$ cat src/rtl/sha256_w_sched_stream_if.sv
// Schedule-word stream bundle: block load request in, one 32-bit W[t] per accepted beat out.
interface sha256_w_sched_stream_if;
  logic         start;
  logic [511:0] block_in;
  logic         busy;
  logic         w_valid;
  logic         w_ready;
  logic [31:0]  w_out;
  logic [5:0]   w_idx;
  logic         done;

  modport master (
    output start, block_in, w_ready,
    input  busy, w_valid, w_out, w_idx, done
  );

  modport slave (
    input  start, block_in, w_ready,
    output busy, w_valid, w_out, w_idx, done
  );
endinterface

$ cat src/rtl/sha256_w_sched_stream.sv
// SHA-256 message schedule streamer: 16-word sliding window, W[t] produced one word per accepted beat.
module sha256_w_sched_stream #(
  parameter int ROUNDS   = 64,
  parameter bit PAD_MODE = 1'b0
) (
  input  logic                       clk,
  input  logic                       rst_n,
  sha256_w_sched_stream_if.slave     bus
);

  typedef enum logic {IDLE, RUN} state_t;

  state_t      state_reg, state_next;
  logic [31:0] win_reg   [16];
  logic [31:0] win_next  [16];
  logic [31:0] load_word [16];
  logic [5:0]  cnt_reg, cnt_next;
  logic        done_reg;
  logic        load, beat, last_beat;
  logic [31:0] w_new;

  function automatic logic [31:0] sig0(input logic [31:0] x);
    return {x[6:0], x[31:7]} ^ {x[17:0], x[31:18]} ^ (x >> 3);
  endfunction

  function automatic logic [31:0] sig1(input logic [31:0] x);
    return {x[16:0], x[31:17]} ^ {x[18:0], x[31:19]} ^ (x >> 10);
  endfunction

  genvar gi;

  // Padded mode replaces W[8..15] with the fixed second-block padding of a 256-bit message.
  generate
    for (gi = 0; gi < 16; gi++) begin : g_load
      if (PAD_MODE && gi >= 8) begin : g_pad_word
        assign load_word[gi] = (gi == 8)  ? 32'h8000_0000 :
                               (gi == 15) ? 32'h0000_0100 : 32'h0000_0000;
      end else begin : g_blk_word
        assign load_word[gi] = bus.block_in[511-32*gi -: 32];
      end
    end
    if (PAD_MODE) begin : g_pad_tail
      logic pad_unused;
      assign pad_unused = ^bus.block_in[255:0];
    end
  endgenerate

  assign load      = (state_reg == IDLE) && bus.start;
  assign beat      = (state_reg == RUN) && bus.w_ready;
  assign last_beat = beat && (cnt_reg == 6'(ROUNDS - 1));

  // Next word uses only registered window taps, so w_ready never reaches w_out combinationally.
  assign w_new = sig1(win_reg[14]) + win_reg[9] + sig0(win_reg[1]) + win_reg[0];

  always_comb begin
    for (int i = 0; i < 16; i++) begin
      win_next[i] = win_reg[i];
    end
    cnt_next = cnt_reg;
    if (load) begin
      for (int i = 0; i < 16; i++) begin
        win_next[i] = load_word[i];
      end
      cnt_next = 6'd0;
    end else if (beat) begin
      for (int i = 0; i < 15; i++) begin
        win_next[i] = win_reg[i+1];
      end
      win_next[15] = w_new;
      cnt_next     = cnt_reg + 6'd1;
    end
  end

  always_ff @(posedge clk or negedge rst_n) begin
    if (!rst_n) begin
      for (int i = 0; i < 16; i++) begin
        win_reg[i] <= '0;
      end
      cnt_reg  <= '0;
      done_reg <= 1'b0;
    end else begin
      win_reg  <= win_next;
      cnt_reg  <= cnt_next;
      done_reg <= last_beat;
    end
  end

  always_ff @(posedge clk or negedge rst_n) begin
    if (!rst_n) state_reg <= IDLE;
    else        state_reg <= state_next;
  end

  always_comb begin
    state_next = state_reg;
    case (state_reg)
      IDLE:    if (bus.start) state_next = RUN;
      RUN:     if (last_beat) state_next = IDLE;
      default: state_next = IDLE;
    endcase
  end

  always_comb begin
    bus.busy    = (state_reg == RUN);
    bus.w_valid = (state_reg == RUN);
    bus.w_out   = (state_reg == RUN) ? win_reg[0] : 32'h0;
    bus.w_idx   = (state_reg == RUN) ? cnt_reg : 6'd0;
    bus.done    = done_reg;
  end

endmodule
$ cat src/flat_wrapper.sv
// flat-port wrapper written by rule: the top's interface ports become plain ports
module sha256_w_sched_stream_flat 
#(
  parameter int ROUNDS   = 64,
  parameter bit PAD_MODE = 1'b0
)
  (clk, rst_n, bus_start, bus_block_in, bus_w_ready, bus_busy, bus_w_valid, bus_w_out, bus_w_idx, bus_done);
  sha256_w_sched_stream_if bus_i ();
  input  logic clk;
  input  logic rst_n;
  input wire logic [$bits(bus_i.start)-1:0] bus_start;
  input wire logic [$bits(bus_i.block_in)-1:0] bus_block_in;
  input wire logic [$bits(bus_i.w_ready)-1:0] bus_w_ready;
  output wire logic [$bits(bus_i.busy)-1:0] bus_busy;
  output wire logic [$bits(bus_i.w_valid)-1:0] bus_w_valid;
  output wire logic [$bits(bus_i.w_out)-1:0] bus_w_out;
  output wire logic [$bits(bus_i.w_idx)-1:0] bus_w_idx;
  output wire logic [$bits(bus_i.done)-1:0] bus_done;
  assign bus_i.start = bus_start;
  assign bus_i.block_in = bus_block_in;
  assign bus_i.w_ready = bus_w_ready;
  assign bus_busy = bus_i.busy;
  assign bus_w_valid = bus_i.w_valid;
  assign bus_w_out = bus_i.w_out;
  assign bus_w_idx = bus_i.w_idx;
  assign bus_done = bus_i.done;
  sha256_w_sched_stream #(.ROUNDS(ROUNDS), .PAD_MODE(PAD_MODE)) u_core (.clk(clk), .rst_n(rst_n), .bus(bus_i));
endmodule
$ cat config.mk
export PLATFORM = asap7
export DESIGN_NAME = sha256_w_sched_stream_flat
export DESIGN_NICKNAME = d
export VERILOG_FILES = /design/src/rtl/sha256_w_sched_stream_if.sv /design/src/rtl/sha256_w_sched_stream.sv /design/src/flat_wrapper.sv
export SDC_FILE = /design/constraint.sdc
export NUM_CORES = 1
export LEC_CHECK = 0
export ABC_AREA = 1
export BUFFER_PORTS_ARGS = -buffer_cell BUFx2_ASAP7_75t_R
export CAP_MARGIN = 5
export CORE_MARGIN = 2
export CORE_UTILIZATION = 40
export CORNER = TC
export DETAILED_ROUTE_END_ITERATION = 10
export HOLD_SLACK_MARGIN = 3.0
export RECOVER_POWER = 100
export SETUP_SLACK_MARGIN = 20.0
export SYNTH_ARGS = -nofsm -noshare
export SYNTH_HDL_FRONTEND = slang
export SYNTH_SLANG_ARGS = --single-unit
$ cat constraint.sdc
# times in ps, capacitances in fF
create_clock -name clk -period 493 [get_ports clk]
set_input_delay 49.3 -clock clk [delete_from_list [all_inputs] [get_ports clk]]
set_output_delay 49.3 -clock clk [all_outputs]
set_load 1 [all_outputs]
* Word-level counts from Yosys, hierarchy flattened
Index checks and enable logic that the tools add are counted.
** Word-level totals
- Bits in read-only memories :: 0
- Output and inout port bits :: 41
- Logic and storage cells :: 42
- Memory bits (writable) :: 0
- Bits of input ports :: 516
- Bits in registers :: 520
- Bits in latches :: 0
- Memories kept :: 0
** Cells by class
- Mux-type cells :: 9
- Div/mod/pow operators :: 0
- Reductions and logical operators :: 4
- Magnitude comparators :: 0
- Add/sub/neg operators :: 4
- Bitwise operators :: 5
- Shifts and indexed selects :: 0
- Equality and inequality tests :: 1
- $mul :: 0
** Operators with widths (number)
- $mux W512 :: 2
- $add A32 B32 Y32 :: 3
- $xor A32 B32 Y32 :: 2
- $mux W32 :: 1
- $xor A32 B22 Y32 :: 1
- $xor A32 B29 Y32 :: 1
- $mux W6 :: 3
- $add A6 B1 Y6 const B :: 1
- $eq A6 B6 Y1 const B :: 1
- $logic_and A1 B1 Y1 :: 3
- $mux W1 :: 2
- $pmux W1 S2 :: 1
- $reduce_bool A2 Y1 :: 1
- $not A1 Y1 :: 1

* Depth between registers and ports, before layout
Gate-level depths: netlist of run 1.
- Depth after elaboration :: 7
- Gate-level depth with buffers :: 18
- Depth with buffers taken out :: 18

* Least setup slack after synthesis of run 1
Ideal clock, no wire load.
- Kind :: register -> register
- From :: reg u_core.win_reg[476] (netlist bit)
- To :: reg u_core.win_reg[27] (netlist bit)
- Clock period less this slack :: 553.7 ps
- Cell stages (with the launch flop) :: 17
- Path buffers :: 0
- Data arrival time :: 529.2 ps
- Setup slack :: -60.7 ps
- Path through :: DFFASRHQNx1 XOR2x2 XOR2x2 FAx1 INVx1 FAx1 XOR2x1 AND2x2 NAND2x1 INVx2 NAND2x2 NOR2x1 NAND2x1 INVx1 OAI21x1 AOI21x1 OAI21x1
** Between the ends
- Longest elaborated chain between the ends :: 6
** Ends and longest elaborated chain
- start, declared :: line sha256_w_sched_stream.sv:14 : logic [31:0] win_reg [16];
- start signal, assigned :: line sha256_w_sched_stream.sv:82 : win_reg <= win_next;
- $xor A32 B32 Y32 :: line sha256_w_sched_stream.sv:23 : return {x[6:0], x[31:7]} ^ {x[17:0], x[31:18]} ^ (x >> 3);
- $xor A32 B29 Y32 (*) :: line sha256_w_sched_stream.sv:23
- $add A32 B32 Y32 (*) (2 in series) :: line sha256_w_sched_stream.sv:53 : assign w_new = sig1(win_reg[14]) + win_reg[9] + sig0(win_reg[1]) + win_reg[0];
- $mux W512 (*) :: line sha256_w_sched_stream.sv:65 : end else if (beat) begin
- $mux W512 (*) :: line sha256_w_sched_stream.sv:60 : if (load) begin
Mark *: on every way between the ends. The rest lies on a longest branch, timed or not. The select of a mux whose other input is x is not followed.
A chain may end at the register's enable or synchronous reset.

* Final worst setup path of run 1
- From :: reg u_core.state_reg (netlist: u_core.bus.busy)
- To :: reg u_core.win_reg[450] (netlist bit)
** Between the ends
- Longest elaborated chain between the ends :: 3
- Elaborated cells between the ends (all ways) :: 5
- Those cells by class :: 1 x mux; 1 x bitwise; 3 x reduce/logical
** Ends and longest elaborated chain
- start, declared :: line sha256_w_sched_stream.sv:13 : state_t state_reg, state_next;
- start signal, assigned :: line sha256_w_sched_stream.sv:90 : else state_reg <= state_next;
- $not A1 Y1 :: line sha256_w_sched_stream.sv:48 : assign load = (state_reg == IDLE) && bus.start;
- $logic_and A1 B1 Y1 :: line sha256_w_sched_stream.sv:48
- $mux W512 / $reduce_bool A2 Y1 (equally long branches)
Parallel ways exist; a longest one is shown, timed or not.

==> results.yml, run 1 <==
route:
  m3_length_um: 8290
  wl_m2_um: 5980
  wl_m4_um: 2170
  ant_nets: 0
  remaining_drc_errors: 0
  wirelength_um: 17300
  wl_per_cell_um: 2.68
  first_pass_iters: 4
  vias: 44900
  dr.first_iter.drc_count: 1107
  top_layer_used: "M6"
  vias_per_cell: 6.97
critical_path:
  crit_path_start_kind: "register"
  cp_max_fo: 180
  path_cells: "INVx1 > AND2x2 > NOR2x1 > BUFx5 > AO21x1 > OAI22x1 > BUFx2"
  worst_path_max_delay_cell: "BUFx5"
  critical_path.max_stage_delay_ps: 77
  critPathBufInv: 3
  reg2reg_from: "u_core.bus.busy"
  worstPathRequired_ps: 581
  startpoint: "u_core.bus.busy"
  worstPathArrival_ps: 668
  end_kind: "register"
  cp_top_family: "buffers and inverters"
  critPathKind: "register to register"
yosys:
  async_flop_share: 1.00
  syn_area_per_cell_sq_um: 0.149
  seq_area_frac_synth: 0.422
  ys.flop_type: "DFFASRHQNx1"
  ys_ff_latch: 520
  syn_area_sq_um: 467
  netlist_instances: 3140
  yosysWarnings: 1
  yosysUniqueCellTypes: 36
worst_hold_path:
  hold_path_class: "input port to register"
  holdCritStartpoint: "bus_block_in[85]"
cells_and_area:
  syn2layout_area_growth_pct: 49.4
  nNetsFinal: 6682
  largest_register_ffs: 512
  antenna_cells: 0
  register_area_sq_um: 197
  multi_input_area_sq_um: 242
  drive_above_1_share: 0.486
  num-fill-cells: 5816
flow_run:
  max_cap_violations: 2
timing:
  setup_tns_ps: -9675
  fmax_mhz: 1720
  slew_violations: 369
  clock_skew_ps: 13.1
  period_minus_slack_ps: 580
  worst_hold_slack_ps: 10.1
  hold_viol_final: 0
  finalWorstSetupSlack_ps: -86.8
  slew_headroom: -0.665
  tightest_slew_ps: 533
  fin_crit_sh: 1.18
  setup_viol: 231
  rsz0062_at_grt: "yes"
placement:
  io_buffer_count: 556
  dp_hpwl_um: 12400
  pre_cts_slack_ps: -78.2
  gp_congestion: 0.623
global_route:
  grt_usage: 0.131
  grt_pass1_vias: 36300
  gr-total-overflow: 0
  grt_pass1_wl_um: 23200
  grt_max_degree: 181
outcome:
  status: "finished with violations"
  violations: "capacitance limit, slew limit, setup timing"
cts:
  cts_tree: "done"
  clock_path_buffers: 3
  clock_sinks: 520
  clk_latency_ps: 108
  htreeDepth: 1
  clock-root-buffer: "BUFx8"
  cts_made_buffers: 31
  clkTransAtPathRegs_ps: 18
power:
  p_total_w: 0.0121
  ir_drop_mv: 16.1
  p_per_area_nw_per_um2: 17400
  p_leak_nw: 559
die:
  io_pins: 557
  dieArea_sq_um: 1460
  coreArea_sq_um: 1150
  die_y_um: 38.2
  initial_core_util: 0.406
  die_w_um: 38.2
  placementRows: 125
-- worst reg2reg max path: cells and delay by family, from the launching register on --
| family | cells | stage delay (ps) |
|---|---|---|
| AOI/OAI and AO/OA | 2 | 230 |
| buffers and inverters | 3 | 175 |
| DFF | 1 | 77 |
| and+or+nand+nor | 2 | 83 |
-- cells by family (layout without fill, tap and decap cells) --
family | count (synthesis) | count (layout) | synth area share
adder cells (fa/ha/maj) | 63 | 63 | 0.0274
flip-flops | 520 | 520 | 0.422
other | 1 | 520 | 0.0000937
XOR/XNOR | 159 | 159 | 0.0548
buffers and inverters | 487 | 2956 | 0.0612
AND/OR/NAND/NOR | 716 | 716 | 0.139
AO/OA/AOI/OAI | 1194 | 1194 | 0.296
-- cell usage after synthesis (29+ instances only) --
cell type    number  area [sq um]
AO21x1          518          45.3
AOI21x1          88          10.3
BUFx2           232          16.9
DFFASRHQNx1     520           197
FAx1             62          12.7
INVx1           230          10.1
NAND2x1          78          6.82
NOR2x1          567          49.6
OAI21x1          79          9.21
OAI22x1         475          69.3
XNOR2x2          29          4.65
XOR2x2          125          20.0
-- worst paths after layout --
| path | slack [ps] | to | cells past startpoint |
|---|---|---|---|
| max | -87 | u_core.win_reg[450] | 7 |
| min | 10 | u_core.win_reg[85] | 6 |
| max reg2reg | -87 | u_core.win_reg[450] | 7 |
| min reg2reg | 57 | u_core.win_reg[273] | 1 |
| max in group asynchronous | 236 | u_core.win_reg[334] | 4 |
| min in group asynchronous | 48 | u_core.win_reg[466] | 4 |
-- routing by layer --
metal	track usage	vias to the layer above
M1	-	16000
M4	0.0429	464
M5	0.0445	4
M2	0.306	25000
M6	0	0
M3	0.252	3496
M7	0	-
-- what timing repair did --
| action | in CTS | in global routing |
|---|---|---|
| hold endpoints to repair | 543 | 265 |
| cloned | 0 | 1 |
| resized for setup | 28 | 8 |
| setup buffers | 49 | 14 |
| hold buffers | 944 | 777 |
| setup endpoints to repair | 28 | 140 |
| pin swaps | 78 | 44 |
-- power breakdown --
part           switching, W  internal [W]  total, W
registers          0.000342       0.00157   0.00191
logic               0.00483       0.00440   0.00924
clock network      0.000482      0.000506  0.000988
-- cell type report --
type	count	area share
clock buffer	44	0.0167
clock inverter	13	0.00197
inverter	252	0.0167
multi-input combinational	2132	0.348
sequential	520	0.283
tap	313	0.0131
tie	520	0.0326
timing repair buffer	2646	0.288
timing repair inverter	1	0.0000837
-- stage by stage --
stage	utilization	cells	area, sq um
final	0.606	6441	697
after global routing	0.606	6441	697
after CTS	0.556	5649	640
after detailed placement	0.480	4599	552
after global placement	0.480	4599	552
after floorplan	-	3659	490
-- placed cells by master, fill, tap and decap left out, types with 4 or more instances in the layout --
master,instances
AND2x2,13
AND2x4,5
AO21x1,518
AO32x1,16
AOI21x1,88
BUFx10,11
BUFx16f,28
BUFx2,2297
BUFx3,304
BUFx6f,37
BUFx8,8
DFFASRHQNx1,520
FAx1,62
INVx1,215
INVx2,36
INVx3,5
INVx4,4
INVx5,5
NAND2x1,66
NAND2x2,20
NAND3x1,8
NOR2x1,559
NOR2x2,22
OA21x2,13
OAI21x1,79
OAI22x1,475
OR3x1,14
TIEHIx1,520
XNOR2x2,29
XOR2x2,128
Power figures use the tool's default switching activity.
==> run 2: changes to the inputs <==
Settings changed: CORE_MARGIN 2 to default, GPL_ROUTABILITY_DRIVEN from default to 0, PLACE_DENSITY_LB_ADDON from default to 0.12.
==> results.yml, run 2 (synthesized netlist as in run 1, its figures left out) <==
placement:
  pre_cts_slack_ps: -74.3
  placed_cell_area_sq_um: 554
  io_buffer_count: 556
  dp_hpwl_um: 11800
worst_hold_path:
  worstHoldPathCells: 6
  holdCritStartpoint: "bus_block_in[307]"
  whs_endpoint: "u_core.win_reg[307]"
  hold_path_class: "input port to register"
route:
  vias_per_cell: 6.89
  first_pass_iters: 4
  vias: 45000
  remaining_drc_errors: 0
  wl_per_cell_um: 2.53
  wirelength_um: 16500
  dr.first_iter.drc_count: 1091
  ant_nets: 0
critical_path:
  worstPathArrival_ps: 646
  critical_path.max_stage_delay_ps: 77
  r2r_setup_slack_ps: -63
  reg2reg_from: "u_core.win_reg[477]"
  critPathBufInv: 6
  end_kind: "register"
  cp_max_fo: 3
  crit_path_start_kind: "register"
  path_depth: 19
  critPathKind: "register to register"
  path_cells: "BUFx3 > BUFx3 > XOR2x2 > XOR2x2 > FAx1 > INVx1 > FAx1 > BUFx3 > XOR2x2 > AND2x4 > AND2x4 > INVx3 > NOR2x2 > NAND2x2 > INVx2 > NAND2x1 > NAND3x1 > AOI21x1 > OAI21x1"
  worstPathRequired_ps: 583
  rr_worst_depth: 19
  worst_path_max_delay_cell: "DFFASRHQNx1"
  cp_top_family: "buffers and inverters"
  r2r-end: "u_core.win_reg[29]"
power:
  clkPwrFrac: 0.082
  p_int_w: 0.00647
  p_sw_w: 0.00569
  power_frac_seq: 0.158
  p_per_area_nw_per_um2: 17300
  combPwrFrac: 0.759
  ir_drop_mv: 14.6
  swShare: 0.468
  p_leak_nw: 566
cts:
  clkTransAtPathRegs_ps: 18
  clock_sinks: 520
  clk_latency_ps: 115
  clock-root-buffer: "BUFx8"
  cts_made_buffers: 31
  clock_path_buffers: 3
  cts_tree: "done"
  htreeDepth: 1
global_route:
  grt_pass1_wl_um: 22600
  gr-total-overflow: 0
  grt_usage: 0.141
  grt_pass1_vias: 36700
  grt_max_degree: 168
cells_and_area:
  final_common_cell: "BUFx2"
  num-fill-cells: 6300
  syn2layout_area_growth_pct: 50.8
  final_util: 0.606
  nNetsFinal: 6774
  drive_above_1_share: 0.495
  antenna_cells: 0
  largest_register_ffs: 512
  final_cell_mix: "BUFx2, NOR2x1, DFFASRHQNx1, TIEHIx1, AO21x1"
  fin_area_sq_um: 704
timing:
  fmax_mhz: 1800
  setup_tns_ps: -6023
  slew_violations: 430
  period_minus_slack_ps: 556
  clock_skew_ps: 14.9
  hold_viol_final: 0
  rsz0062_at_grt: "yes"
  tightest_slew_ps: 571
  slew_headroom: -0.786
  fin_crit_sh: 1.13
  worst_hold_slack_ps: 6.39
  finalWorstSetupSlack_ps: -62.5
  setup_viol: 245
die:
  die_y_um: 36.2
  die_w_um: 36.2
  io_pins: 557
  dieArea_sq_um: 1310
  coreArea_sq_um: 1160
  initial_core_util: 0.402
  placementRows: 126
outcome:
  violations: "capacitance limit, slew limit, setup timing"
  status: "finished with violations"
flow_run:
  max_cap_violations: 1
## run 2: cell count changes in the layout (fill, tap and decap cells not counted), moves of 3 or more
cell,before,now
BUFx10,11,7
BUFx2,2297,2415
INVx3,5,8
INVx1,215,212
BUFx6f,37,24
BUFx3,304,295
NOR2x1,559,555
NOR2x2,22,26
## run 2: metal layers
| metal | up-vias | wire [um] | track usage |
|---|---|---|---|
| M7 | - | 4 | 0 |
| M6 | 2 | 2 | 0 |
| M5 | 6 | 498 | 0.0244 |
| M4 | 418 | 2010 | 0.0475 |
| M3 | 3289 | 8030 | 0.277 |
| M2 | 25200 | 5980 | 0.345 |
| M1 | 16200 | - | - |
## run 2: worst reg2reg max path: cells and delay by family (launching register included)
kind                     cells  stage delay [ps]
flip-flops                   1               77
AO/OA/AOI/OAI                2               39
AND/OR/NAND/NOR              6              107
adder cells (fa/ha/maj)      2               93
buffers and inverters        6              114
XOR/XNOR                     3              104
## run 2: timing repair
action,4_1_cts,5_1_grt
setup buffers,26,27
hold endpoints to repair,598,287
pin swaps,58,58
hold buffers,939,882
endpoints found under the setup margin,29,57
## run 2: through the flow
step | power, W | cells
global placement | 0.0102 | 4605
finish | 0.0122 | 6537
global route | 0.0126 | 6537
detailed placement | 0.0102 | 4605
CTS | 0.0117 | 5628
floorplan | 0.00788 | 3659
## run 2: area by class of cell
type                            instances  area (sq um)  area share
Tap cell                              316          9.21      0.0131
Tie cell                              520          22.7      0.0323
Clock inverter                         14          1.84     0.00261
Sequential cell                       520           197       0.280
Inverter                              252          11.7      0.0166
Timing Repair Buffer                 2739           207       0.294
Multi-Input combinational cell       2132           243       0.345
Clock buffer                           44          11.6      0.0165
## run 2: worst max path at each step
stage                         from                 end  slack (ps)
2_1_floorplan  u_core.win_reg[467]  u_core.win_reg[27]         -53
3_3_place_gp    u_core.win_reg[54]  u_core.win_reg[19]         -70
3_5_place_dp   u_core.win_reg[471]  u_core.win_reg[19]         -74
4_1_cts        u_core.win_reg[477]  u_core.win_reg[31]         -53
5_1_grt        u_core.win_reg[477]  u_core.win_reg[29]         -78
6_report       u_core.win_reg[477]  u_core.win_reg[29]         -63
## run 2: power groups by stage
stage               Combinational (W)  Clock (W)  Sequential [W]
floorplan                     0.00600          0         0.00188
global placement              0.00823          0         0.00194
detailed placement            0.00826          0         0.00193
CTS                           0.00883    0.00100         0.00191
global route                  0.00959    0.00104         0.00194
finish                        0.00924    0.00100         0.00192
==> run 3: changes to the inputs <==
Settings changed: CORE_UTILIZATION 40 to 53, GPL_TIMING_DRIVEN from default to 0.
==> results.yml, run 3 (synthesized netlist as in run 1, its figures left out) <==
outcome:
  status: "finished with violations"
  violations: "slew limit, setup timing"
critical_path:
  cp_max_fo: 5
  end_kind: "register"
  crit_path_start_kind: "register"
  worstPathRequired_ps: 580
  critPathKind: "register to register"
  r2r_setup_slack_ps: -72
  worstPathArrival_ps: 652
cells_and_area:
  nNetsFinal: 6722
  multi_input_area_sq_um: 242
  final_cell_mix: "BUFx2, NOR2x1, DFFASRHQNx1, TIEHIx1, AO21x1"
  fin_area_sq_um: 692
  final_common_cell: "BUFx2"
  largest_register_ffs: 512
  num-fill-cells: 3714
  syn2layout_area_growth_pct: 48.3
  register_area_sq_um: 197
  drive_above_1_share: 0.487
  antenna_cells: 0
die:
  coreArea_sq_um: 872
  die_w_um: 31.7
  io_pins: 557
  placementRows: 109
  die_y_um: 31.7
  dieArea_sq_um: 1000
  initial_core_util: 0.535
global_route:
  gr-total-overflow: 0
  grt_usage: 0.187
  grt_max_degree: 96
  grt_pass1_wl_um: 22800
  grt_pass1_vias: 38100
route:
  vias: 47300
  remaining_drc_errors: 0
  wirelength_um: 17900
  dr.first_iter.drc_count: 1501
  vias_per_cell: 7.35
  ant_nets: 0
  wl_per_cell_um: 2.78
  first_pass_iters: 5
cts:
  clkTransAtPathRegs_ps: 18
  cts_made_buffers: 30
  clock-root-buffer: "BUFx8"
  clock_path_buffers: 3
  cts_tree: "done"
  clock_sinks: 520
  htreeDepth: 1
  clk_latency_ps: 114
timing:
  finalWorstSetupSlack_ps: -72.2
  setup_viol: 148
  fmax_mhz: 1770
  hold_viol_final: 0
  tightest_slew_ps: 525
  slew_violations: 287
  fin_crit_sh: 1.15
  period_minus_slack_ps: 565
  slew_headroom: -0.642
  rsz0062_at_grt: "yes"
  clock_skew_ps: 16.9
power:
  ir_drop_mv: 17.2
  p_leak_nw: 547
  p_per_area_nw_per_um2: 16200
worst_hold_path:
  hold_path_class: "input port to register"
placement:
  pre_cts_slack_ps: -121
  dp_hpwl_um: 11800
  io_buffer_count: 556
  placed_cell_area_sq_um: 541
flow_run:
  max_cap_violations: 0
==> run 3: cell types whose count changed in the layout (fill, tap and decap cells not counted), sizes merged <==
cell / change
BUF: -56
INV: +2
CKINVDC: -1
==> run 3: routing by layer <==
metal,wire [um],global-route usage
M4,2970,0.0698
M6,3,0
M2,4810,0.404
M5,1020,0.0485
M3,9110,0.394
M7,0,0
==> run 3: final timing paths <==
path | to | start | depth (start not counted)
setup / recovery | u_core.win_reg[31] | u_core.win_reg[451] | 17
hold / removal | u_core.win_reg[326] | bus_block_in[326] | 6
setup reg to reg | u_core.win_reg[31] | u_core.win_reg[451] | 17
hold reg to reg | u_core.win_reg[430] | u_core.win_reg[430] | 1
max in group asynchronous | u_core.win_reg[479] | rst_n | 9
min in group asynchronous | u_core.cnt_reg[0] | rst_n | 6
==> run 3: metrics by stage <==
step                      utilization  cells  TNS [ps]  hold WS, ps  total power [W]
after CTS                       0.727   5620     -1147        -44.1           0.0108
final                           0.793   6439     -4593         6.08           0.0112
after global placement          0.617   4488   -266564         57.0          0.00879
after floorplan                     -   3659      -903         28.1          0.00788
after detailed placement        0.620   4494     -2587         50.7          0.00884
after global routing            0.793   6439     -4966         3.80           0.0115
==> run 3: power breakdown <==
part,switching [W],total [W],internal [W]
clock network,0.000482,0.000935,0.000453
logic,0.00454,0.00827,0.00373
registers,0.000409,0.00198,0.00157
total,0.00543,0.0112,0.00575
==> run 3: final cells by class <==
| type | instances | area share |
|---|---|---|
| buffer | 235 | 0.0248 |
| clock buffer | 39 | 0.0147 |
| clock inverter | 15 | 0.00257 |
| inverter | 252 | 0.0167 |
| multi-input combinational | 2132 | 0.350 |
| sequential | 520 | 0.285 |
| tap | 273 | 0.0115 |
| tie | 520 | 0.0329 |
| timing repair buffer | 2453 | 0.262 |
==> run 3: critical path, stage by stage (launching register included) <==
cell and delay [ps]:
DFFASRHQNx1 88, XOR2x2 43, XOR2x2 35, FAx1 57, INVx1 26, FAx1 51, BUFx3 25, XOR2x2 30
INVx1 27, NOR2x2 24, NAND2x1 23, NOR2x1 19, AND2x2 26, OAI21x1 11, NAND2x1 13, NAND2x1 13
AOI21x1 11, OAI21x1 14
==> run 3: what timing repair did <==
action	CTS	global route
pin swaps	92	43
hold buffers	937	796
gates resized for setup	15	2
hold endpoints to repair	683	274
setup buffers	135	23
setup endpoints to repair	30	28
